Note: the PDK is modified. The flow below ran on IHP SG13G2 with a modified .lib file, in which the cells' delays, pin capacitances and power were randomly rescaled. The results are therefore not those of the original IHP SG13G2. The other PDK files (.lef, .gds, wire RC) are unchanged.

## src/rtl/fir_pkg.sv

```systemverilog
// Shared definitions for the FIR datapath: default sample width, sample type,
// and the rounding offset used when dividing sums by a power of two.
package fir_pkg;

  localparam int unsigned DEFAULT_D_W = 12;

  typedef logic signed [DEFAULT_D_W-1:0] sample_t;

  // Half an LSB of the shifted result: adding it before >>> rounds half toward +inf.
  function automatic int unsigned round_offset(input int unsigned log2_decim);
    return 32'd1 << (log2_decim - 1);
  endfunction

endpackage

```

## src/rtl/fir_out_fifo.sv

```systemverilog
// Show-ahead FIFO for decimated results. Pointers carry one extra MSB so that
// full and empty are distinguishable without a separate counter.
module fir_out_fifo #(
  parameter int unsigned D_W        = 12,
  parameter int unsigned FIFO_DEPTH = 4,
  localparam int unsigned PW        = $clog2(FIFO_DEPTH),
  localparam int unsigned LW        = $clog2(FIFO_DEPTH + 1)
) (
  input  logic           clock,
  input  logic           reset,
  input  logic           push,
  input  logic [D_W-1:0] wdata,
  input  logic           pop,
  output logic [D_W-1:0] rdata,
  output logic           full,
  output logic           empty,
  output logic [LW-1:0]  level
);

  logic [PW:0]    wptr, rptr;
  logic [D_W-1:0] mem [FIFO_DEPTH];
  logic           do_push, do_pop;

  // A push into a full FIFO is accepted only if the head leaves on the same edge.
  assign do_push = push && (!full || pop);
  assign do_pop  = pop && !empty;

  assign empty = (wptr == rptr);
  assign full  = (wptr[PW] != rptr[PW]) && (wptr[PW-1:0] == rptr[PW-1:0]);
  assign level = wptr - rptr;
  assign rdata = mem[rptr[PW-1:0]];

  always_ff @(posedge clock) begin
    if (reset) begin
      wptr <= '0;
      rptr <= '0;
    end else begin
      if (do_push) wptr <= wptr + (PW+1)'(1);
      if (do_pop)  rptr <= rptr + (PW+1)'(1);
    end
  end

  always_ff @(posedge clock) begin
    if (do_push) mem[wptr[PW-1:0]] <= wdata;
  end

endmodule

```

## src/rtl/fir_decim_out.sv

```systemverilog
// Integrate-and-dump decimator with round-half-up, feeding a show-ahead FIFO on a
// valid/ready output. Results dropped on overflow set a sticky ovf flag.
module fir_decim_out
  import fir_pkg::*;
#(
  parameter int unsigned D_W        = DEFAULT_D_W,
  parameter int unsigned LOG2_DECIM = 2,
  parameter int unsigned FIFO_DEPTH = 4,
  localparam int unsigned LW        = $clog2(FIFO_DEPTH + 1)
) (
  input  logic                  clock,
  input  logic                  reset,
  input  logic signed [D_W-1:0] dec_in,
  input  logic                  in_valid,
  output logic signed [D_W-1:0] dec_out,
  output logic                  dec_valid,
  input  logic                  dec_ready,
  output logic [LW-1:0]         fifo_level,
  output logic                  ovf,
  input  logic                  clear_ovf
);

  localparam int unsigned AW = D_W + LOG2_DECIM;
  localparam logic [LOG2_DECIM-1:0] LastPhase = '1;
  localparam logic signed [AW-1:0] RoundOff = AW'(round_offset(LOG2_DECIM));

  logic [LOG2_DECIM-1:0] phase;
  logic signed [AW-1:0]  acc, sum_r, din_ext, rnd_sum;
  logic                  sum_v, res_v;
  logic signed [D_W-1:0] res_r;

  logic                  pop, full, empty, drop;
  logic [D_W-1:0]        head;

  assign din_ext = {{LOG2_DECIM{dec_in[D_W-1]}}, dec_in};
  assign rnd_sum = sum_r + RoundOff;

  always_ff @(posedge clock) begin
    if (reset) begin
      phase <= '0;
      acc   <= '0;
      sum_r <= '0;
      sum_v <= 1'b0;
      res_r <= '0;
      res_v <= 1'b0;
    end else begin
      sum_v <= 1'b0;
      res_v <= sum_v;
      if (sum_v) res_r <= D_W'(rnd_sum >>> LOG2_DECIM);
      if (in_valid) begin
        phase <= phase + LOG2_DECIM'(1);
        // Phase 0 dumps: the previous group's total was already captured in sum_r.
        acc   <= (phase == '0) ? din_ext : acc + din_ext;
        if (phase == LastPhase) begin
          sum_r <= acc + din_ext;
          sum_v <= 1'b1;
        end
      end
    end
  end

  assign pop  = dec_valid && dec_ready;
  assign drop = res_v && full && !pop;

  always_ff @(posedge clock) begin
    if (reset) begin
      ovf <= 1'b0;
    end else if (drop) begin
      ovf <= 1'b1;
    end else if (clear_ovf) begin
      ovf <= 1'b0;
    end
  end

  fir_out_fifo #(
    .D_W        (D_W),
    .FIFO_DEPTH (FIFO_DEPTH)
  ) u_fifo (
    .clock (clock),
    .reset (reset),
    .push  (res_v),
    .wdata (res_r),
    .pop   (pop),
    .rdata (head),
    .full  (full),
    .empty (empty),
    .level (fifo_level)
  );

  assign dec_valid = !empty;
  assign dec_out   = empty ? '0 : head;

endmodule

```

## config.mk

```make
export PLATFORM = ihp-sg13g2
export DESIGN_NAME = fir_decim_out
export DESIGN_NICKNAME = d
export VERILOG_FILES = /design/src/rtl/fir_pkg.sv /design/src/rtl/fir_out_fifo.sv /design/src/rtl/fir_decim_out.sv
export SDC_FILE = /design/constraint.sdc
export NUM_CORES = 1
export LEC_CHECK = 0
export BUFFER_PORTS_ARGS = -buffer_cell sg13g2_buf_2
export CAP_MARGIN = 30
export CORE_MARGIN = 25
export CORE_UTILIZATION = 35
export DETAILED_ROUTE_END_ITERATION = 8
export LIB_FILES = /design/modified/sg13g2_stdcell_typ_1p20V_25C.lib
export PLACE_DENSITY = 0.58
export SETUP_SLACK_MARGIN = 0.1
export SLEW_MARGIN = 15
export SYNTH_ARGS = -nofsm -noshare
export SYNTH_HDL_FRONTEND = slang
export SYNTH_SLANG_ARGS = --single-unit
```

## constraint.sdc

```tcl
create_clock -name clock -period 2.2 [get_ports clock]
set_input_delay 0.22 -clock clock [delete_from_list [all_inputs] [get_ports clock]]
set_output_delay 0.22 -clock clock [all_outputs]
set_load 0.02 [all_outputs]
```

## ihp-sg13g2_excerpts/config.mk

```make
# Some lines of ihp-sg13g2/config.mk
# The design's config.mk overrides what is set with ?=.
export DONT_USE_CELLS += \
sg13g2_lgcp_1 \
sg13g2_sighold \
sg13g2_slgcp_1 \
sg13g2_dfrbp_2
export IO_PLACER_V ?= Metal2
export IO_PLACER_H ?= Metal3
export MIN_ROUTING_LAYER    ?= Metal2
export MAX_ROUTING_LAYER    ?= Metal5
```

## ihp-sg13g2_excerpts/tech.lef

```lef
# Some lines of ihp-sg13g2/lef/sg13g2_tech.lef
LAYER Metal2
  TYPE ROUTING ;
  DIRECTION VERTICAL ;
  PITCH 0.48 ;
  WIDTH 0.20 ;
END Metal2
LAYER Metal3
  TYPE ROUTING ;
  DIRECTION HORIZONTAL ;
  PITCH 0.42 ;
  WIDTH 0.20 ;
END Metal3
LAYER Metal4
  TYPE ROUTING ;
  DIRECTION VERTICAL ;
  PITCH 0.48 ;
  WIDTH 0.20 ;
END Metal4
LAYER Metal5
  TYPE ROUTING ;
  DIRECTION HORIZONTAL ;
  PITCH 0.42 ;
  WIDTH 0.20 ;
END Metal5
# Some lines of ihp-sg13g2/lef/sg13g2_stdcell.lef
SITE CoreSite
  CLASS CORE ;
  SIZE 0.48 BY 3.78 ;
END CoreSite
```

## ihp-sg13g2_excerpts/setRC.tcl

```tcl
# Some lines of ihp-sg13g2/setRC.tcl
# Resistance in kohm and capacitance in pF, per um of wire. Final timing uses extracted values instead.
set_layer_rc -layer Metal2 -resistance 2.53519E-03 -capacitance 1.69121E-04
set_layer_rc -layer Metal3 -resistance 1.54329E-03 -capacitance 1.82832E-04
set_layer_rc -layer Metal4 -resistance 6.31424E-04 -capacitance 1.66454E-04
set_layer_rc -layer Metal5 -resistance 6.84051E-04 -capacitance 8.57431E-05
set_wire_rc -signal -resistance 2.07259E-03 -capacitance 1.73072E-04
set_wire_rc -clock -resistance 2.48603E-03 -capacitance 1.44812E-04
```

## ihp-sg13g2_excerpts/modified/cells.lib

```liberty
/* modified .lib: these are not the original PDK's values */
/* Excerpt of the modified library that the flow read. Cells: for some kinds of gate, the type with
   the most instances after synthesis (run 1). Some cells of the worst setup path after layout (run
   1) are included. Some of that path's arcs have their delay table, with only the index points near
   the path's slews and loads. Where several tables fit an arc's edges, the slowest sets its delay;
   tables that set no delay on this path are left out. Further tables are examples, with their first
   few index points only. Other cells, attributes and tables are omitted. */
/* /design/modified/sg13g2_stdcell_typ_1p20V_25C.lib (modified) */
library (sg13g2_stdcell_typ_1p20V_25C) {
  delay_model : table_lookup;
  capacitive_load_unit (1,pf);
  leakage_power_unit : "1pW";
  time_unit : "1ns";
  voltage_unit : "1V";
  input_threshold_pct_fall : 50;
  input_threshold_pct_rise : 50;
  nom_voltage : 1.2;
  output_threshold_pct_fall : 50;
  output_threshold_pct_rise : 50;
  slew_lower_threshold_pct_fall : 20;
  slew_lower_threshold_pct_rise : 20;
  slew_upper_threshold_pct_fall : 80;
  slew_upper_threshold_pct_rise : 80;
  power_lut_template (POWER_7x7ds1) {
    variable_1 : input_transition_time;
    variable_2 : total_output_net_capacitance;
  }
  lu_table_template (TIMING_DELAY_7x7ds1) {
    variable_1 : input_net_transition;
    variable_2 : total_output_net_capacitance;
  }
  power_lut_template (passive_POWER_7x1ds1) {
    variable_1 : input_transition_time;
  }
  cell (sg13g2_a21oi_1) {
    area : 9.072;
    cell_leakage_power : 98.4502;
    pin (Y) {
      direction : "output";
      function : "!((A1*A2)+B1)";
    }
    pin (A1) {
      direction : "input";
      capacitance : 0.00343587;
      rise_capacitance : 0.00340395;
      fall_capacitance : 0.00346779;
    }
    pin (A2) {
      direction : "input";
      capacitance : 0.00347642;
      rise_capacitance : 0.00352923;
      fall_capacitance : 0.0034236;
    }
    pin (B1) {
      direction : "input";
      capacitance : 0.00328125;
      rise_capacitance : 0.00336163;
      fall_capacitance : 0.00320088;
    }
  }
  cell (sg13g2_a221oi_1) {
    area : 14.5152;
    pin (Y) {
      direction : "output";
      function : "!((A1*A2)+(B1*B2)+C1)";
      timing () {
        related_pin : "A2";
        timing_sense : negative_unate;
        timing_type : combinational;
        when : "(A1 * B1 * !B2 * !C1)";
        cell_rise (TIMING_DELAY_7x7ds1) {
          index_1 ("0.0186, 0.0966");
          index_2 ("0.001, 0.0234");
          values ( \
            "0.113876, 0.305548", \
            "0.142932, 0.335811" \
          );
        }
      }
    }
    pin (A1) {
      direction : "input";
      capacitance : 0.00338187;
      rise_capacitance : 0.00335302;
      fall_capacitance : 0.00341071;
    }
    pin (A2) {
      direction : "input";
      capacitance : 0.00342282;
      rise_capacitance : 0.00347787;
      fall_capacitance : 0.00336778;
    }
    pin (B1) {
      direction : "input";
      capacitance : 0.00333396;
      rise_capacitance : 0.00332448;
      fall_capacitance : 0.00334345;
    }
    pin (B2) {
      direction : "input";
      capacitance : 0.00344347;
      rise_capacitance : 0.00351718;
      fall_capacitance : 0.00336977;
    }
    pin (C1) {
      direction : "input";
      capacitance : 0.00325573;
      rise_capacitance : 0.00334404;
      fall_capacitance : 0.00316741;
    }
  }
  cell (sg13g2_and2_1) {
    area : 9.072;
    cell_leakage_power : 134.858;
    pin (X) {
      direction : "output";
      function : "(A*B)";
      timing () {
        related_pin : "A";
        timing_sense : positive_unate;
        timing_type : combinational;
        cell_rise (TIMING_DELAY_7x7ds1) {
          index_1 ("0.0186, 0.0966");
          index_2 ("0.001, 0.0234");
          values ( \
            "0.0735902, 0.149941", \
            "0.109321, 0.186752" \
          );
        }
      }
    }
    pin (A) {
      direction : "input";
      capacitance : 0.00256799;
      rise_capacitance : 0.00256981;
      fall_capacitance : 0.00256615;
    }
    pin (B) {
      direction : "input";
      capacitance : 0.00256148;
      rise_capacitance : 0.00261539;
      fall_capacitance : 0.00250757;
    }
  }
  cell (sg13g2_buf_1) {
    area : 7.2576;
    cell_leakage_power : 91.5631;
    pin (X) {
      direction : "output";
      function : "A";
    }
    pin (A) {
      direction : "input";
      capacitance : 0.00289714;
      rise_capacitance : 0.00293469;
      fall_capacitance : 0.00285958;
    }
  }
  cell (sg13g2_buf_8) {
    area : 23.5872;
    pin (X) {
      direction : "output";
      function : "A";
      timing () {
        related_pin : "A";
        timing_sense : positive_unate;
        timing_type : combinational;
        cell_fall (TIMING_DELAY_7x7ds1) {
          index_1 ("0.0966, 0.174, 0.3294");
          index_2 ("0.001, 0.1872, 0.312");
          values ( \
            "0.143283, 0.23874, 0.289902", \
            "0.17866, 0.277211, 0.328395", \
            "0.229764, 0.335305, 0.386575" \
          );
        }
      }
    }
    pin (A) {
      direction : "input";
      capacitance : 0.0109642;
      rise_capacitance : 0.0111473;
      fall_capacitance : 0.0107811;
    }
  }
  cell (sg13g2_dfrbpq_1) {
    area : 48.9888;
    cell_leakage_power : 423.728;
    pin (Q) {
      direction : "output";
      function : "IQ";
    }
    pin (CLK) {
      direction : "input";
      capacitance : 0.00324053;
      rise_capacitance : 0.00347414;
      fall_capacitance : 0.00296797;
      internal_power () {
        rise_power (passive_POWER_7x1ds1) {
          index_1 ("0.0186, 0.0966");
          values ( \
            "0.0079537, 0.00767556" \
          );
        }
      }
    }
    pin (D) {
      direction : "input";
      capacitance : 0.00166096;
      rise_capacitance : 0.00164915;
      fall_capacitance : 0.00167277;
    }
    pin (RESET_B) {
      direction : "input";
      capacitance : 0.00595139;
      rise_capacitance : 0.00596301;
      fall_capacitance : 0.0059417;
    }
    ff (IQ,IQN) {
      clear : "RESET_B'";
      clocked_on : "CLK";
      next_state : "D";
    }
  }
  cell (sg13g2_dfrbpq_2) {
    area : 50.8032;
    pin (Q) {
      direction : "output";
      function : "IQ";
      timing () {
        related_pin : "CLK";
        timing_sense : non_unate;
        timing_type : rising_edge;
        cell_fall (TIMING_DELAY_7x7ds1) {
          index_1 ("0.0186, 0.0966, 0.174");
          index_2 ("0.001, 0.0468");
          values ( \
            "0.25353, 0.348337", \
            "0.310647, 0.405344", \
            "0.349126, 0.443816" \
          );
        }
      }
    }
    pin (CLK) {
      direction : "input";
      capacitance : 0.0032515;
      rise_capacitance : 0.00348551;
      fall_capacitance : 0.00297848;
    }
    pin (D) {
      direction : "input";
      capacitance : 0.00166524;
      rise_capacitance : 0.0016536;
      fall_capacitance : 0.00167689;
    }
    pin (RESET_B) {
      direction : "input";
      capacitance : 0.00600294;
      rise_capacitance : 0.00601506;
      fall_capacitance : 0.00599285;
    }
    ff (IQ,IQN) {
      clear : "RESET_B'";
      clocked_on : "CLK";
      next_state : "D";
    }
  }
  cell (sg13g2_inv_1) {
    area : 5.4432;
    cell_leakage_power : 56.7029;
    pin (Y) {
      direction : "output";
      function : "!(A)";
      timing () {
        related_pin : "A";
        timing_sense : negative_unate;
        timing_type : combinational;
        cell_rise (TIMING_DELAY_7x7ds1) {
          index_1 ("0.0186, 0.0966");
          index_2 ("0.001, 0.0234, 0.039");
          values ( \
            "0.0234438, 0.0967825, 0.146076", \
            "0.0454101, 0.145212, 0.19647" \
          );
        }
      }
    }
    pin (A) {
      direction : "input";
      capacitance : 0.00344094;
      rise_capacitance : 0.00350304;
      fall_capacitance : 0.00337885;
    }
  }
  cell (sg13g2_mux2_1) {
    area : 18.144;
    cell_leakage_power : 243.876;
    pin (X) {
      direction : "output";
      function : "(!S*A0)+(S*A1)";
      internal_power () {
        related_pin : "S";
        rise_power (POWER_7x7ds1) {
          index_1 ("0.0186, 0.0966");
          index_2 ("0.001, 0.0234");
          values ( \
            "0.00707988, 0.00737675", \
            "0.00700864, 0.00729045" \
          );
        }
      }
    }
    pin (A0) {
      direction : "input";
      capacitance : 0.00347569;
      rise_capacitance : 0.00352876;
      fall_capacitance : 0.0034226;
    }
    pin (A1) {
      direction : "input";
      capacitance : 0.00360576;
      rise_capacitance : 0.00365862;
      fall_capacitance : 0.0035529;
    }
    pin (S) {
      direction : "input";
      capacitance : 0.00631289;
      rise_capacitance : 0.00637074;
      fall_capacitance : 0.00625504;
    }
  }
  cell (sg13g2_mux2_2) {
    area : 19.9584;
    pin (X) {
      direction : "output";
      function : "(!S*A0)+(S*A1)";
      timing () {
        related_pin : "S";
        timing_sense : positive_unate;
        timing_type : combinational;
        when : "(!A0 * A1)";
        cell_fall (TIMING_DELAY_7x7ds1) {
          index_1 ("0.0186, 0.0966");
          index_2 ("0.001, 0.0468");
          values ( \
            "0.11901, 0.19145", \
            "0.147918, 0.220352" \
          );
        }
      }
    }
    pin (A0) {
      direction : "input";
      capacitance : 0.0034651;
      rise_capacitance : 0.00351444;
      fall_capacitance : 0.00341575;
    }
    pin (A1) {
      direction : "input";
      capacitance : 0.00359409;
      rise_capacitance : 0.0036436;
      fall_capacitance : 0.00354457;
    }
    pin (S) {
      direction : "input";
      capacitance : 0.00630273;
      rise_capacitance : 0.00636075;
      fall_capacitance : 0.00624469;
    }
  }
  cell (sg13g2_nand2_1) {
    area : 7.2576;
    cell_leakage_power : 56.8719;
    pin (Y) {
      direction : "output";
      function : "!(A*B)";
      timing () {
        related_pin : "A";
        timing_sense : negative_unate;
        timing_type : combinational;
        cell_rise (TIMING_DELAY_7x7ds1) {
          index_1 ("0.0186, 0.0966, 0.174");
          index_2 ("0.001, 0.0234");
          values ( \
            "0.0272616, 0.104232", \
            "0.0524467, 0.155416", \
            "0.0650152, 0.19597" \
          );
        }
      }
    }
    pin (A) {
      direction : "input";
      capacitance : 0.00357855;
      rise_capacitance : 0.00363027;
      fall_capacitance : 0.00352683;
    }
    pin (B) {
      direction : "input";
      capacitance : 0.00369287;
      rise_capacitance : 0.00383908;
      fall_capacitance : 0.00354665;
    }
  }
  cell (sg13g2_nor2_1) {
    area : 7.2576;
    cell_leakage_power : 65.5096;
    pin (Y) {
      direction : "output";
      function : "!(A+B)";
    }
    pin (A) {
      direction : "input";
      capacitance : 0.00273661;
      rise_capacitance : 0.00271096;
      fall_capacitance : 0.00276226;
    }
    pin (B) {
      direction : "input";
      capacitance : 0.00262715;
      rise_capacitance : 0.00269349;
      fall_capacitance : 0.00256081;
    }
  }
  cell (sg13g2_nor2_2) {
    area : 10.8864;
    pin (Y) {
      direction : "output";
      function : "!(A+B)";
      timing () {
        related_pin : "B";
        timing_sense : negative_unate;
        timing_type : combinational;
        cell_rise (TIMING_DELAY_7x7ds1) {
          index_1 ("0.0186, 0.0966, 0.174");
          index_2 ("0.001, 0.0234");
          values ( \
            "0.0512505, 0.163873", \
            "0.0851151, 0.219849", \
            "0.102541, 0.266661" \
          );
        }
      }
    }
    pin (A) {
      direction : "input";
      capacitance : 0.00522299;
      rise_capacitance : 0.00518184;
      fall_capacitance : 0.00526414;
    }
    pin (B) {
      direction : "input";
      capacitance : 0.00504389;
      rise_capacitance : 0.00517601;
      fall_capacitance : 0.00491176;
    }
  }
  cell (sg13g2_o21ai_1) {
    area : 9.072;
    cell_leakage_power : 143.103;
    pin (Y) {
      direction : "output";
      function : "!((A1+A2)*B1)";
      timing () {
        related_pin : "A2";
        timing_sense : negative_unate;
        timing_type : combinational;
        cell_rise (TIMING_DELAY_7x7ds1) {
          index_1 ("0.0186, 0.0966");
          index_2 ("0.001, 0.0234");
          values ( \
            "0.0637473, 0.235837", \
            "0.0958082, 0.274671" \
          );
        }
      }
    }
    pin (A1) {
      direction : "input";
      capacitance : 0.00330412;
      rise_capacitance : 0.0033949;
      fall_capacitance : 0.00321334;
    }
    pin (A2) {
      direction : "input";
      capacitance : 0.00327379;
      rise_capacitance : 0.00345699;
      fall_capacitance : 0.00309059;
    }
    pin (B1) {
      direction : "input";
      capacitance : 0.00314544;
      rise_capacitance : 0.00323363;
      fall_capacitance : 0.00305725;
    }
  }
  cell (sg13g2_or2_1) {
    area : 9.072;
    cell_leakage_power : 112.597;
    pin (X) {
      direction : "output";
      function : "(A+B)";
      timing () {
        related_pin : "A";
        timing_sense : positive_unate;
        timing_type : combinational;
        cell_rise (TIMING_DELAY_7x7ds1) {
          index_1 ("0.0186, 0.0966, 0.174");
          index_2 ("0.001, 0.0234");
          values ( \
            "0.0721494, 0.156596", \
            "0.119719, 0.204836", \
            "0.150396, 0.236626" \
          );
        }
      }
    }
    pin (A) {
      direction : "input";
      capacitance : 0.00264156;
      rise_capacitance : 0.00263145;
      fall_capacitance : 0.00265166;
    }
    pin (B) {
      direction : "input";
      capacitance : 0.00245792;
      rise_capacitance : 0.00251339;
      fall_capacitance : 0.00240244;
    }
  }
  cell (sg13g2_tiehi) {
    area : 7.2576;
    cell_leakage_power : 69.6793;
    pin (L_HI) {
      direction : "output";
      function : "1";
    }
  }
  cell (sg13g2_xnor2_1) {
    area : 14.5152;
    cell_leakage_power : 222.034;
    pin (Y) {
      direction : "output";
      function : "!(A^B)";
      timing () {
        related_pin : "B";
        timing_sense : positive_unate;
        timing_type : combinational;
        when : "A";
        cell_fall (TIMING_DELAY_7x7ds1) {
          index_1 ("0.0186, 0.0966");
          index_2 ("0.001, 0.0234, 0.039");
          values ( \
            "0.0812921, 0.184405, 0.256298", \
            "0.117473, 0.223312, 0.295453" \
          );
        }
      }
      internal_power () {
        related_pin : "B";
        rise_power (POWER_7x7ds1) {
          index_1 ("0.0186, 0.0966, 0.174");
          index_2 ("0.001, 0.0234");
          values ( \
            "0.00437506, 0.00435688", \
            "0.00418961, 0.00427632", \
            "0.00419268, 0.00428398" \
          );
        }
      }
    }
    pin (A) {
      direction : "input";
      capacitance : 0.0059591;
      rise_capacitance : 0.00599428;
      fall_capacitance : 0.00592392;
    }
    pin (B) {
      direction : "input";
      capacitance : 0.00539361;
      rise_capacitance : 0.00541619;
      fall_capacitance : 0.00537103;
    }
  }
}
```

The following results are with the modified .lib, not the original.
The excerpt's cells in the synthesized netlist (run 1)
Instances and area: dfrbpq_1 (count 100, total area 4898.9 um2); mux2_1 (count 57, total area 1034.2 um2); nand2_1 (count 50, total area 362.9 um2); nor2_1 (count 45, total area 326.6 um2); o21ai_1 (count 41, total area 372.0 um2); buf_1 (count 32, total area 232.2 um2); xnor2_1 (count 29, total area 420.9 um2); inv_1 (count 27, total area 147.0 um2); a21oi_1 (count 23, total area 208.7 um2); and2_1 (count 21, total area 190.5 um2); or2_1 (count 9, total area 81.6 um2); buf_8 (count 6, total area 141.5 um2); a221oi_1 (count 6, total area 87.1 um2); nor2_2 (count 4, total area 43.5 um2); mux2_2 (count 2, total area 39.9 um2); tiehi (count 1, total area 7.3 um2); types not in the excerpt (19) (count 123, total area 1750.1 um2); all cells (count 576, total area 10344.9 um2).

Cell delays on the worst setup path of the routed design (run 1)
With extracted wires. A load is pins plus wire; the timer also models wire resistance, so a delay can differ from the table's value at that load.

Kind: register to register. Launch clock arrival: 0.5071 ns.

Arcs: dfrbpq_2 (arc CLK to Q, transitions rise to fall, wire delay to the input 0.0000 ns, input transition 0.0527 ns, fanout 4, output load 0.0190 pF, arc delay 0.3156 ns); nor2_2 (arc B to Y, transitions fall to rise, wire delay to the input 0.0002 ns, input transition 0.0634 ns, fanout 3, output load 0.0184 pF, arc delay 0.1677 ns); nor2_2 (arc B to Y, transitions rise to fall, wire delay to the input 0.0002 ns, input transition 0.1582 ns, fanout 2, output load 0.0125 pF, arc delay 0.1284 ns); a221oi_1 (arc A2 to Y, transitions fall to rise, wire delay to the input 0.0002 ns, input transition 0.0863 ns, fanout 1, output load 0.0065 pF, arc delay 0.1864 ns); buf_2 (arc A to X, transitions rise to rise, wire delay to the input 0.0001 ns, input transition 0.1423 ns, fanout 4, output load 0.0270 pF, arc delay 0.2123 ns); a22oi_1 (arc A2 to Y, transitions rise to fall, wire delay to the input 0.0009 ns, input transition 0.0962 ns, fanout 4, output load 0.0164 pF, arc delay 0.1428 ns); a221oi_1 (arc C1 to Y, transitions fall to rise, wire delay to the input 0.0001 ns, input transition 0.1172 ns, fanout 2, output load 0.0154 pF, arc delay 0.1982 ns); nor3_2 (arc B to Y, transitions rise to fall, wire delay to the input 0.0002 ns, input transition 0.2419 ns, fanout 1, output load 0.0116 pF, arc delay 0.1680 ns); buf_8 (arc A to X, transitions fall to fall, wire delay to the input 0.0001 ns, input transition 0.1116 ns, fanout 6, output load 0.0359 pF, arc delay 0.1680 ns); mux2_2 (arc S to X, transitions fall to fall, wire delay to the input 0.0005 ns, input transition 0.0446 ns, fanout 2, output load 0.0128 pF, arc delay 0.1472 ns); xnor2_1 (arc B to Y, transitions fall to fall, wire delay to the input 0.0000 ns, input transition 0.0461 ns, fanout 1, output load 0.0040 pF, arc delay 0.1082 ns); o21ai_1 (arc A2 to Y, transitions fall to rise, wire delay to the input 0.0000 ns, input transition 0.0585 ns, fanout 1, output load 0.0041 pF, arc delay 0.1045 ns).

Arrival time: 2.5569 ns. Data required time: 2.5028 ns. Setup slack: -0.0540 ns.

The following results are with the modified .lib, not the original.
==> results of run 1 <==
-- flip-flops by register name, summed over array words and instances, names as in the netlist, named ones only --
register     count
u_fifo.wptr      3
acc             14
sum_r           13
phase            2
res_r           12
u_fifo.rptr      3
u_fifo.mem      48
sum_v            1
res_v            1
ovf              1
-- metal layers --
| metal | up-vias | wire [µm] |
|---|---|---|
| Metal1 | 2367 | - |
| Metal2 | 1897 | 10100 |
| Metal3 | 66 | 7370 |
| Metal4 | 0 | 290 |
| Metal5 | - | 0 |
-- critical path, stage by stage (launching register included) --
cell	delay [ns]
sg13g2_dfrbpq_2	0.32
sg13g2_nor2_2	0.17
sg13g2_nor2_2	0.13
sg13g2_a221oi_1	0.19
sg13g2_buf_2	0.21
sg13g2_a22oi_1	0.14
sg13g2_a221oi_1	0.20
sg13g2_nor3_2	0.17
sg13g2_buf_8	0.17
sg13g2_mux2_2	0.15
sg13g2_xnor2_1	0.11
sg13g2_o21ai_1	0.10
-- cell families after synthesis --
family                 Yosys count
multiplexers                    71
AO/OA/AOI/OAI                   96
flip-flops                     100
XOR/XNOR                        48
AND/OR/NAND/NOR                186
other                            1
buffers and inverters           74
-- area by class of cell --
| type | count | area share |
|---|---|---|
| Tie cell | 100 | 0.0567 |
| Timing Repair Buffer | 126 | 0.102 |
| Inverter | 27 | 0.0115 |
| Multi-Input combinational cell | 401 | 0.381 |
| Sequential cell | 100 | 0.384 |
| Clock inverter | 12 | 0.00510 |
| Clock buffer | 20 | 0.0602 |
-- Yosys cell counts, types with 3 or more instances --
library cell	count	share of area
sg13g2_a21o_1	5	0.0061
sg13g2_a21oi_1	23	0.020
sg13g2_a221oi_1	6	0.0084
sg13g2_a22oi_1	21	0.022
sg13g2_and2_1	21	0.018
sg13g2_buf_1	32	0.022
sg13g2_buf_2	4	0.0035
sg13g2_buf_4	5	0.0070
sg13g2_buf_8	6	0.014
sg13g2_dfrbpq_1	100	0.47
sg13g2_inv_1	27	0.014
sg13g2_mux2_1	57	0.10
sg13g2_mux4_1	12	0.044
sg13g2_nand2_1	50	0.035
sg13g2_nand2b_1	4	0.0035
sg13g2_nand3_1	17	0.015
sg13g2_nand3b_1	6	0.0074
sg13g2_nand4_1	3	0.0032
sg13g2_nor2_1	45	0.032
sg13g2_nor2_2	4	0.0042
sg13g2_nor2b_1	9	0.0079
sg13g2_nor3_1	5	0.0044
sg13g2_nor3_2	3	0.0047
sg13g2_nor4_1	3	0.0032
sg13g2_o21ai_1	41	0.036
sg13g2_or2_1	9	0.0079
sg13g2_xnor2_1	29	0.041
sg13g2_xor2_1	19	0.027
-- final timing paths --
| path | end | slack [ns] | from | cells after the start |
|---|---|---|---|---|
| max | sum_r[12]$_SDFFE_PP0P_ | -0.05 | acc[2]$_SDFFE_PP0P_ | 11 |
| min | acc[6]$_SDFFE_PP0P_ | 0.05 | in_valid | 3 |
| max reg2reg | sum_r[12]$_SDFFE_PP0P_ | -0.05 | acc[2]$_SDFFE_PP0P_ | 11 |
| min reg2reg | u_fifo.mem[1][3]$_DFFE_PP_ | 0.44 | u_fifo.mem[1][3]$_DFFE_PP_ | 1 |
-- cell usage in the layout, fill, tap and decap left out, types with 28 or more instances in the layout --
cell type        netlist  layout
sg13g2_nor2_1         45      40
sg13g2_nand2_1        50      47
sg13g2_xnor2_1        29      29
sg13g2_dfrbpq_1      100      93
sg13g2_buf_1          32      78
sg13g2_buf_2           4      28
sg13g2_mux2_1         57      57
sg13g2_o21ai_1        41      41
sg13g2_tiehi           1     100
sg13g2_inv_1          27      39
-- power breakdown --
group | internal [µW] | total, µW | switching, µW
sequential | 1790 | 1820 | 26.4
clock | 1040 | 1690 | 646
combinational | 124 | 348 | 224
total | 2960 | 3860 | 896
-- per-stage QoR --
stage,hold slack [ns],instance area (µm²),utilization
after floorplan,0.405,11100,-
after global routing,0.0501,12800,0.439
final,0.0476,12800,0.439
after global placement,0.418,11500,0.394
after detailed placement,0.420,11500,0.394
after CTS,0.0335,12500,0.428
-- what timing repair did --
item                       4_1_cts  5_1_grt
hold endpoints to repair         1        0
pin swaps                       16       19
setup buffers                   14        8
hold buffers                     1        0
resized for setup                8       38
setup endpoints to repair       33       50
==> out/results.md, run 1 <==
### Finish
- **combined area of the multi-input logic cells** 0.00488 mm²
- **Fillers** 1742
- **antenna cell count** 0
- **P&R area growth vs syn** 23.7%
- **final instance count without filler cells** 786
- **FF/Latch Area** 0.00491 mm²
- **share of post-route cells with drive strength above 1** 0.131
- **Nets** 790

### Route
- **final WL** 17700 µm
- **post-DR vias/cell** 5.51
- **count of TritonRoute iterations in the first routing pass** 4
- **WL/cell** 22.6 µm
- **Post-route DRC** 0
- **final antenna-violating net count** 0
- **drt first-iter violations** 205
- **total via count in the routed design** 4330

### Floorplan
- **die extent in y** 222 µm
- **total core area** 0.0291 mm²
- **total I/O pin count** 34
- **overall die width** 222 µm
- **initial core utilization** 0.355
- **Placement Rows** 45
- **Die Footprint** 0.0493 mm²
- **tap cells** 0

### Synthesis
- **synthesized instance count** 576
- **area share of xor/xnor cells in the synthesized design** 0.0673
- **Compound-Gate Fraction of Synth Area** 0.0927
- **share of synthesized area occupied by flip-flops and latches** 0.474
- **leading register cell type out of synthesis** sg13g2_dfrbpq_1
- **synthesized-area fraction occupied by and/or/nand/nor cells** 0.157
- **dominant combinational cell family by area after synthesis** simple AND/OR/NAND/NOR gates
- **count of unique library cells instantiated by Yosys** 35
- **mean instance size in the synthesized netlist** 18.0 µm²
- **Synthesis Warnings** 1
- **share of synthesized area spent on multiplexers** 0.148
- **number of register bits inferred by synthesis** 100
- **post-synthesis cell area** 0.0103 mm²

### STA
- **share of the cycle needed by the critical path after routing** 1.02
- **TNS Setup** -0.208 ns
- **Post-Route Skew** 0.0106 ns
- **final setup fails** 5
- **Min Clock Period, post-route** 2.25 ns
- **actual transition at the worst max-transition pin** 0.611 ns
- **count of endpoints failing hold in the final timing report** 0
- **Max Freq** 444 MHz
- **worst setup margin** -0.0540 ns
- **final-report max-slew violation count** 0
- **max-fanout violation count** 1
- **setup repair after global routing missed its margin** true
- **worst slew slack as a fraction of its limit** 0.756

### Placement
- **number of port buffers** 33
- **placed wire-length estimate** 13800 µm
- **placed cell count** 733
- **last weighted congestion value of the routability-driven placer** 0.509
- **Setup WS pre-CTS** -0.148 ns

### Global route
- **Metal2 demand-to-capacity share in global routing** 0.128
- **initial antenna violation count** 0
- **busiest grt layer** Metal2
- **Metal3 Use GR** 0.0772
- **sum of overflow across all layers after global routing** 0
- **Metal4 Track Usage GR** 0
- **global-route wire length before repair** 28300 µm
- **number of global-route vias before repair** 4468
- **maximum number of pins on one net before global-route repair** 17
- **Overall Global Routing Usage** 0.0500

### Worst setup path
- **crit start category** flip-flop
- **critical path data arrival time** 2.56 ns
- **largest fanout on the critical path** 6
- **Crit. End Element** flip-flop
- **required time of the critical path** 2.50 ns
- **path type of the worst setup path** reg2reg

### Status
- **run status** finished, violations left
- **violations in the final reports** max-fanout violations, negative setup slack

### Hold path
- **min-delay worst type** in2reg

### Power and ir drop
- **Power, Total** 3860 µW
- **leakage power total** 1.26 µW
- **VDD IR max** 0.00999 V
- **total power divided by cell area** 301 mW/mm²

### Clocking
- **CTS H-tree depth** 4
- **Clock Pin Slew Worst Setup and Hold Paths** 0.05 ns
- **clock root buffer** sg13g2_buf_8
- **Num CTS Buffers** 17
- **maximum number of buffers from clock root to sink** 2
- **Skew-Pair Late Insertion Delay** 0.51 ns
- **TritonCTS clock tree** built
- **CTS Sinks** 100

### Job
- **Max Cap Violations** 0

No activity file was read; power rests on OpenSTA's default activity.
==> inputs of run 2 (changes only) <==
CORE_ASPECT_RATIO = 0.75   (was unset)
REMOVE_ABC_BUFFERS = 1   (was unset)
The following results are with the modified .lib, not the original.
==> out/results.md, run 2 (synthesis results as in run 1) <==
### Global route
- **maximum number of pins on one net before global-route repair** 17, unchanged
- **global-route wire length before repair** 29200 µm, +3.1%
- **sum of overflow across all layers after global routing** 0, unchanged
- **initial antenna violation count** 0, unchanged
- **Overall Global Routing Usage** 0.0498, -0.000185
- **number of global-route vias before repair** 4607, +3.1%

### Worst setup path
- **largest fanout on the critical path** 6, unchanged
- **Crit. End Element** flip-flop
- **required time of the critical path** 2.52 ns, +0.02 ns
- **critical path data arrival time** 2.54 ns, -0.02 ns
- **count of cells along the worst register-to-register path** 11, unchanged
- **crit start category** flip-flop
- **path type of the worst setup path** reg2reg

### Placement
- **number of port buffers** 33, unchanged
- **standard cell area after detailed placement** 0.0115 mm², +0.38%
- **last weighted congestion value of the routability-driven placer** 0.483, -5.1%
- **placed wire-length estimate** 13900 µm, +0.76%

### STA
- **TNS Setup** -0.0475 ns, +0.161 ns
- **Post-Route Skew** 0.00959 ns, -0.00103 ns
- **actual transition at the worst max-transition pin** 0.419 ns, -0.192 ns
- **share of the cycle needed by the critical path after routing** 1.01, -0.0137
- **worst slew slack as a fraction of its limit** 0.833, +0.0767
- **Min Clock Period, post-route** 2.22 ns, -0.0302 ns
- **setup repair after global routing missed its margin** true
- **final-report max-slew violation count** 0, unchanged
- **Hold WS** 0.0794 ns, +0.0318 ns
- **max-fanout violation count** 1, unchanged
- **Max Freq** 450 MHz, +1.4%
- **worst setup margin** -0.0238 ns, +0.0302 ns
- **count of endpoints failing hold in the final timing report** 0, unchanged
- **final setup fails** 3, -2

### Finish
- **max FFs per register** 48, unchanged
- **share of post-route cells with drive strength above 1** 0.121, -0.0101
- **post-route standard cell area excluding fillers** 0.0127 mm², -0.71%
- **antenna cell count** 0, unchanged
- **Core Util, Final** 0.436, -0.00319
- **most common library cell in the layout ignoring fill and taps** sg13g2_tiehi
- **most frequent cells in the layout** 100 x sg13g2_tiehi, 96 x sg13g2_dfrbpq_1, 86 x sg13g2_buf_1
- **P&R area growth vs syn** 22.9%
- **Nets** 801, +1.4%

### Clocking
- **Clock Pin Slew Worst Setup and Hold Paths** 0.05 ns, about the same
- **Skew-Pair Late Insertion Delay** 0.51 ns, about the same
- **maximum number of buffers from clock root to sink** 2, unchanged
- **TritonCTS clock tree** built
- **clock root buffer** sg13g2_buf_8
- **CTS Sinks** 100, unchanged
- **CTS H-tree depth** 4, unchanged
- **Num CTS Buffers** 17, unchanged

### Hold path
- **min-delay worst type** in2reg
- **Cells on Worst Hold Path** 3, unchanged

### Route
- **final WL** 18100 µm, +2.1%
- **top routing layer used** Metal4
- **Metal3 wirelength from detailed routing** 8430 µm, +14%
- **WL/cell** 22.8 µm, +1.0%
- **drt first-iter violations** 216, +5.4%
- **final antenna-violating net count** 0, unchanged
- **count of TritonRoute iterations in the first routing pass** 4, unchanged
- **total via count in the routed design** 4344, +0.32%
- **Post-route DRC** 0, unchanged
- **post-DR vias/cell** 5.47, -0.69%
- **total length of routed Metal4 wires** 195 µm, -33%
- **routed length on Metal2** 9480 µm, -5.9%

### Power and ir drop
- **total power divided by cell area** 302 mW/mm², +0.34%
- **leakage power total** 1.26 µW, about the same
- **VDD IR max** 0.0129 V, +30%

### Floorplan
- **overall die width** 249 µm, +12%
- **tap cells** 0, unchanged
- **die extent in y** 199 µm, -10%
- **total core area** 0.0292 mm², about the same
- **Die Footprint** 0.0494 mm², +0.36%
- **total I/O pin count** 34, unchanged
- **Placement Rows** 39, -13%
- **initial core utilization** 0.355, about the same

### Status
- **violations in the final reports** max-fanout violations, negative setup slack
- **run status** finished, violations left

### Job
- **Max Cap Violations** 0, unchanged

run 2: final timing paths:
check                              from                    endpoint  slack, ns
max                 acc[1]$_SDFFE_PP0P_      sum_r[13]$_SDFFE_PP0P_      -0.02
min                          dec_in[11]        acc[11]$_SDFFE_PP0P_       0.08
max reg2reg         acc[1]$_SDFFE_PP0P_      sum_r[13]$_SDFFE_PP0P_      -0.02
min reg2reg  u_fifo.mem[3][3]$_DFFE_PP_  u_fifo.mem[3][3]$_DFFE_PP_       0.44
run 2: critical path, cell delays in order, from the launching register on:
cell,delay (ns)
sg13g2_dfrbpq_2,0.33
sg13g2_nor2_2,0.11
sg13g2_o21ai_1,0.16
sg13g2_a221oi_1,0.11
sg13g2_buf_2,0.18
sg13g2_a221oi_1,0.22
sg13g2_nor4_2,0.12
sg13g2_nor3_2,0.22
sg13g2_buf_8,0.20
sg13g2_mux2_2,0.19
sg13g2_xor2_1,0.11
sg13g2_o21ai_1,0.09
run 2: metal layers:
layer   global-route usage  up-vias
Metal1                   -     2381
Metal5                   0        -
Metal2               0.119     1916
Metal3              0.0839       47
Metal4                   0        0
run 2: layout make-up:
class | count | area (µm²)
repair buffers | 137 | 1250
tie cells | 100 | 726
clock buffers | 17 | 749
inverters | 27 | 147
multi-input cells | 401 | 4870
fillers | 1775 | 16400
flip-flops and latches | 100 | 4910
clock inverters | 12 | 65.3
run 2: through the flow:
step | std cells | setup slack [ns] | total power, µW
2_1_floorplan | 628 | -0.220 | 2050
3_3_place_gp | 739 | -0.126 | 2160
3_5_place_dp | 739 | -0.215 | 2170
4_1_cts | 785 | -0.0686 | 3870
5_1_grt | 794 | -0.161 | 4000
6_report | 794 | -0.0238 | 3840
run 2: timing repair:
action / CTS / global route
setup buffers: 15 / 11
pin swaps: 15 / 18
setup endpoints to repair: 33 / 55
resized for setup: 16 / 12
hold buffers: 2 / 0
hold endpoints to repair: 2 / 0
run 2: where the power goes:
part	total, µW	internal, µW	switching, µW
sequential	1820	1790	24.7
clock	1680	1030	647
combinational	349	125	225
==> inputs of run 3 (changes only) <==
SETUP_SLACK_MARGIN = 0.5   (was 0.1)
The following results are with the modified .lib, not the original.
==> out/results.md, run 3 (synthesis results as in run 1) <==
### Placement
- **placed wire-length estimate** 13900 µm, unchanged
- **last weighted congestion value of the routability-driven placer** 0.483, unchanged
- **number of port buffers** 33, unchanged

### Hold path
- **Cells on Worst Hold Path** 3, unchanged
- **Hold EP** acc[11]$_SDFFE_PP0P_
- **min-delay worst type** in2reg
- **Worst Min Path Start** dec_in[11]

### Clocking
- **clock root buffer** sg13g2_buf_8
- **TritonCTS clock tree** built
- **maximum number of buffers from clock root to sink** 2, unchanged
- **CTS Sinks** 100, unchanged
- **Skew-Pair Late Insertion Delay** 0.51 ns, about the same
- **Clock Pin Slew Worst Setup and Hold Paths** 0.05 ns, about the same
- **Num CTS Buffers** 17, unchanged
- **CTS H-tree depth** 4, unchanged

### Global route
- **global-route wire length before repair** 29800 µm, +1.9%
- **maximum number of pins on one net before global-route repair** 17, unchanged
- **Overall Global Routing Usage** 0.0508, +0.000992
- **initial antenna violation count** 0, unchanged
- **sum of overflow across all layers after global routing** 0, unchanged
- **number of global-route vias before repair** 4674, +1.5%

### Status
- **violations in the final reports** max-fanout violations, negative setup slack
- **run status** finished, violations left

### STA
- **worst setup margin** -0.0442 ns, -0.0204 ns
- **final-report max-slew violation count** 0, unchanged
- **Max Freq** 446 MHz, -0.91%
- **Hold WS** 0.0843 ns, +0.00493 ns
- **Min Clock Period, post-route** 2.24 ns, +0.0204 ns
- **count of endpoints failing hold in the final timing report** 0, unchanged
- **actual transition at the worst max-transition pin** 0.422 ns, +0.00309 ns
- **share of the cycle needed by the critical path after routing** 1.02, +0.00927
- **final setup fails** 4, +1
- **Post-Route Skew** 0.0179 ns, +0.00828 ns
- **max-fanout violation count** 1, unchanged
- **worst slew slack as a fraction of its limit** 0.832, -0.00123
- **setup repair after global routing missed its margin** true

### Power and ir drop
- **total power divided by cell area** 287 mW/mm², -5.2%
- **VDD IR max** 0.0110 V, -15%
- **Power, Total** 3880 µW, +1.0%
- **leakage power total** 1.22 µW, -3.3%

### Route
- **total via count in the routed design** 4507, +3.8%
- **final antenna-violating net count** 0, unchanged
- **final WL** 19000 µm, +4.7%
- **Post-route DRC** 0, unchanged
- **post-DR vias/cell** 5.45, -0.39%
- **drt first-iter violations** 227, +5.1%
- **WL/cell** 22.9 µm, +0.52%
- **count of TritonRoute iterations in the first routing pass** 4, unchanged

### Worst setup path
- **path type of the worst setup path** reg2reg
- **crit start category** flip-flop
- **R2R Path Start** acc[2]$_SDFFE_PP0P_
- **required time of the critical path** 2.52 ns, about the same
- **largest fanout on the critical path** 6, unchanged
- **count of cells along the worst register-to-register path** 12, +1
- **R2R Setup Slk** -0.04 ns, -0.02 ns
- **r2r endpoint** sum_r[13]$_SDFFE_PP0P_
- **critical path data arrival time** 2.56 ns, +0.02 ns
- **Crit. End Element** flip-flop

### Floorplan
- **Die Footprint** 0.0494 mm², unchanged
- **tap cells** 0, unchanged
- **die extent in y** 199 µm, unchanged
- **Placement Rows** 39, unchanged
- **total I/O pin count** 34, unchanged
- **total core area** 0.0292 mm², unchanged
- **initial core utilization** 0.355, unchanged
- **overall die width** 249 µm, unchanged

### Finish
- **share of post-route cells with drive strength above 1** 0.179, +0.0581
- **max FFs per register** 48, unchanged
- **most common library cell in the layout ignoring fill and taps** sg13g2_tiehi
- **most frequent cells in the layout** 100 x sg13g2_tiehi, 93 x sg13g2_buf_1, 90 x sg13g2_dfrbpq_1
- **P&R area growth vs syn** 30.9%
- **antenna cell count** 0, unchanged
- **Nets** 834, +4.1%

### Job
- **Max Cap Violations** 0, unchanged

==> run 3: where the power goes <==
group / internal [µW] / total, µW / switching (µW)
logic: 148 / 385 / 237
registers: 1790 / 1820 / 24.7
clock network: 1030 / 1680 / 649
==> run 3: worst max-delay path by stage <==
stage                     cells after the start  slack [ns]                        start                           to
after detailed placement                     10       -0.22          acc[1]$_SDFFE_PP0P_       sum_r[13]$_SDFFE_PP0P_
after CTS                                    11       -0.07          acc[1]$_SDFFE_PP0P_       sum_r[13]$_SDFFE_PP0P_
after global placement                       11       -0.13                    dec_in[2]       sum_r[13]$_SDFFE_PP0P_
final                                        12       -0.04          acc[2]$_SDFFE_PP0P_       sum_r[13]$_SDFFE_PP0P_
after global routing                         12       -0.18          acc[2]$_SDFFE_PP0P_       sum_r[13]$_SDFFE_PP0P_
after floorplan                               6       -0.22  u_fifo.wptr[0]$_SDFFE_PP0P_  u_fifo.wptr[2]$_SDFFE_PP0P_
==> run 3: worst max-delay path, stage by stage (launching register included) <==
cell             delay [ns]
sg13g2_dfrbpq_2        0.31
sg13g2_buf_1           0.13
sg13g2_nand2_1         0.12
sg13g2_a21oi_2         0.10
sg13g2_a221oi_1        0.05
sg13g2_buf_2           0.18
sg13g2_a221oi_1        0.22
sg13g2_nor4_2          0.12
sg13g2_nor3_2          0.22
sg13g2_buf_8           0.20
sg13g2_mux2_2          0.19
sg13g2_xor2_1          0.11
sg13g2_o21ai_1         0.09
==> run 3: repair_timing <==
action | 4_1_cts | 5_1_grt
setup endpoints to repair | 92 | 105
setup buffers | 34 | 23
pin swaps | 30 | 31
resized for setup | 48 | 63
endpoints found under the hold margin | 2 | 0
hold buffers | 2 | 0
==> run 3: stage by stage <==
| step | worst slack (ns) | util | cells | setup TNS [ns] | cell area, µm² |
|---|---|---|---|---|---|
| 6_report | -0.0442 | 0.465 | 827 | -0.114 | 13500 |
| 5_1_grt | -0.179 | 0.465 | 827 | -1.61 | 13500 |
| 4_1_cts | -0.0686 | 0.441 | 804 | -0.267 | 12900 |
| 3_5_place_dp | -0.215 | 0.395 | 739 | -1.67 | 11500 |
| 3_3_place_gp | -0.126 | 0.395 | 739 | -0.715 | 11500 |
| 2_1_floorplan | -0.220 | - | 628 | -3.56 | 10600 |
==> run 3: final cells by class <==
cell class	count	area [µm²]
multi-input cells	401	4940
fillers	1710	15600
repair buffers	170	2000
clock buffers	17	749
inverters	27	147
flip-flops and latches	100	4920
tie cells	100	726
clock inverters	12	65.3
==> run 3: layer usage <==
metal	wire length, µm	up-vias	track usage
Metal1	-	2441	-
Metal2	10000	2012	0.121
Metal3	8710	52	0.0862
Metal4	199	2	0
Metal5	24	-	0
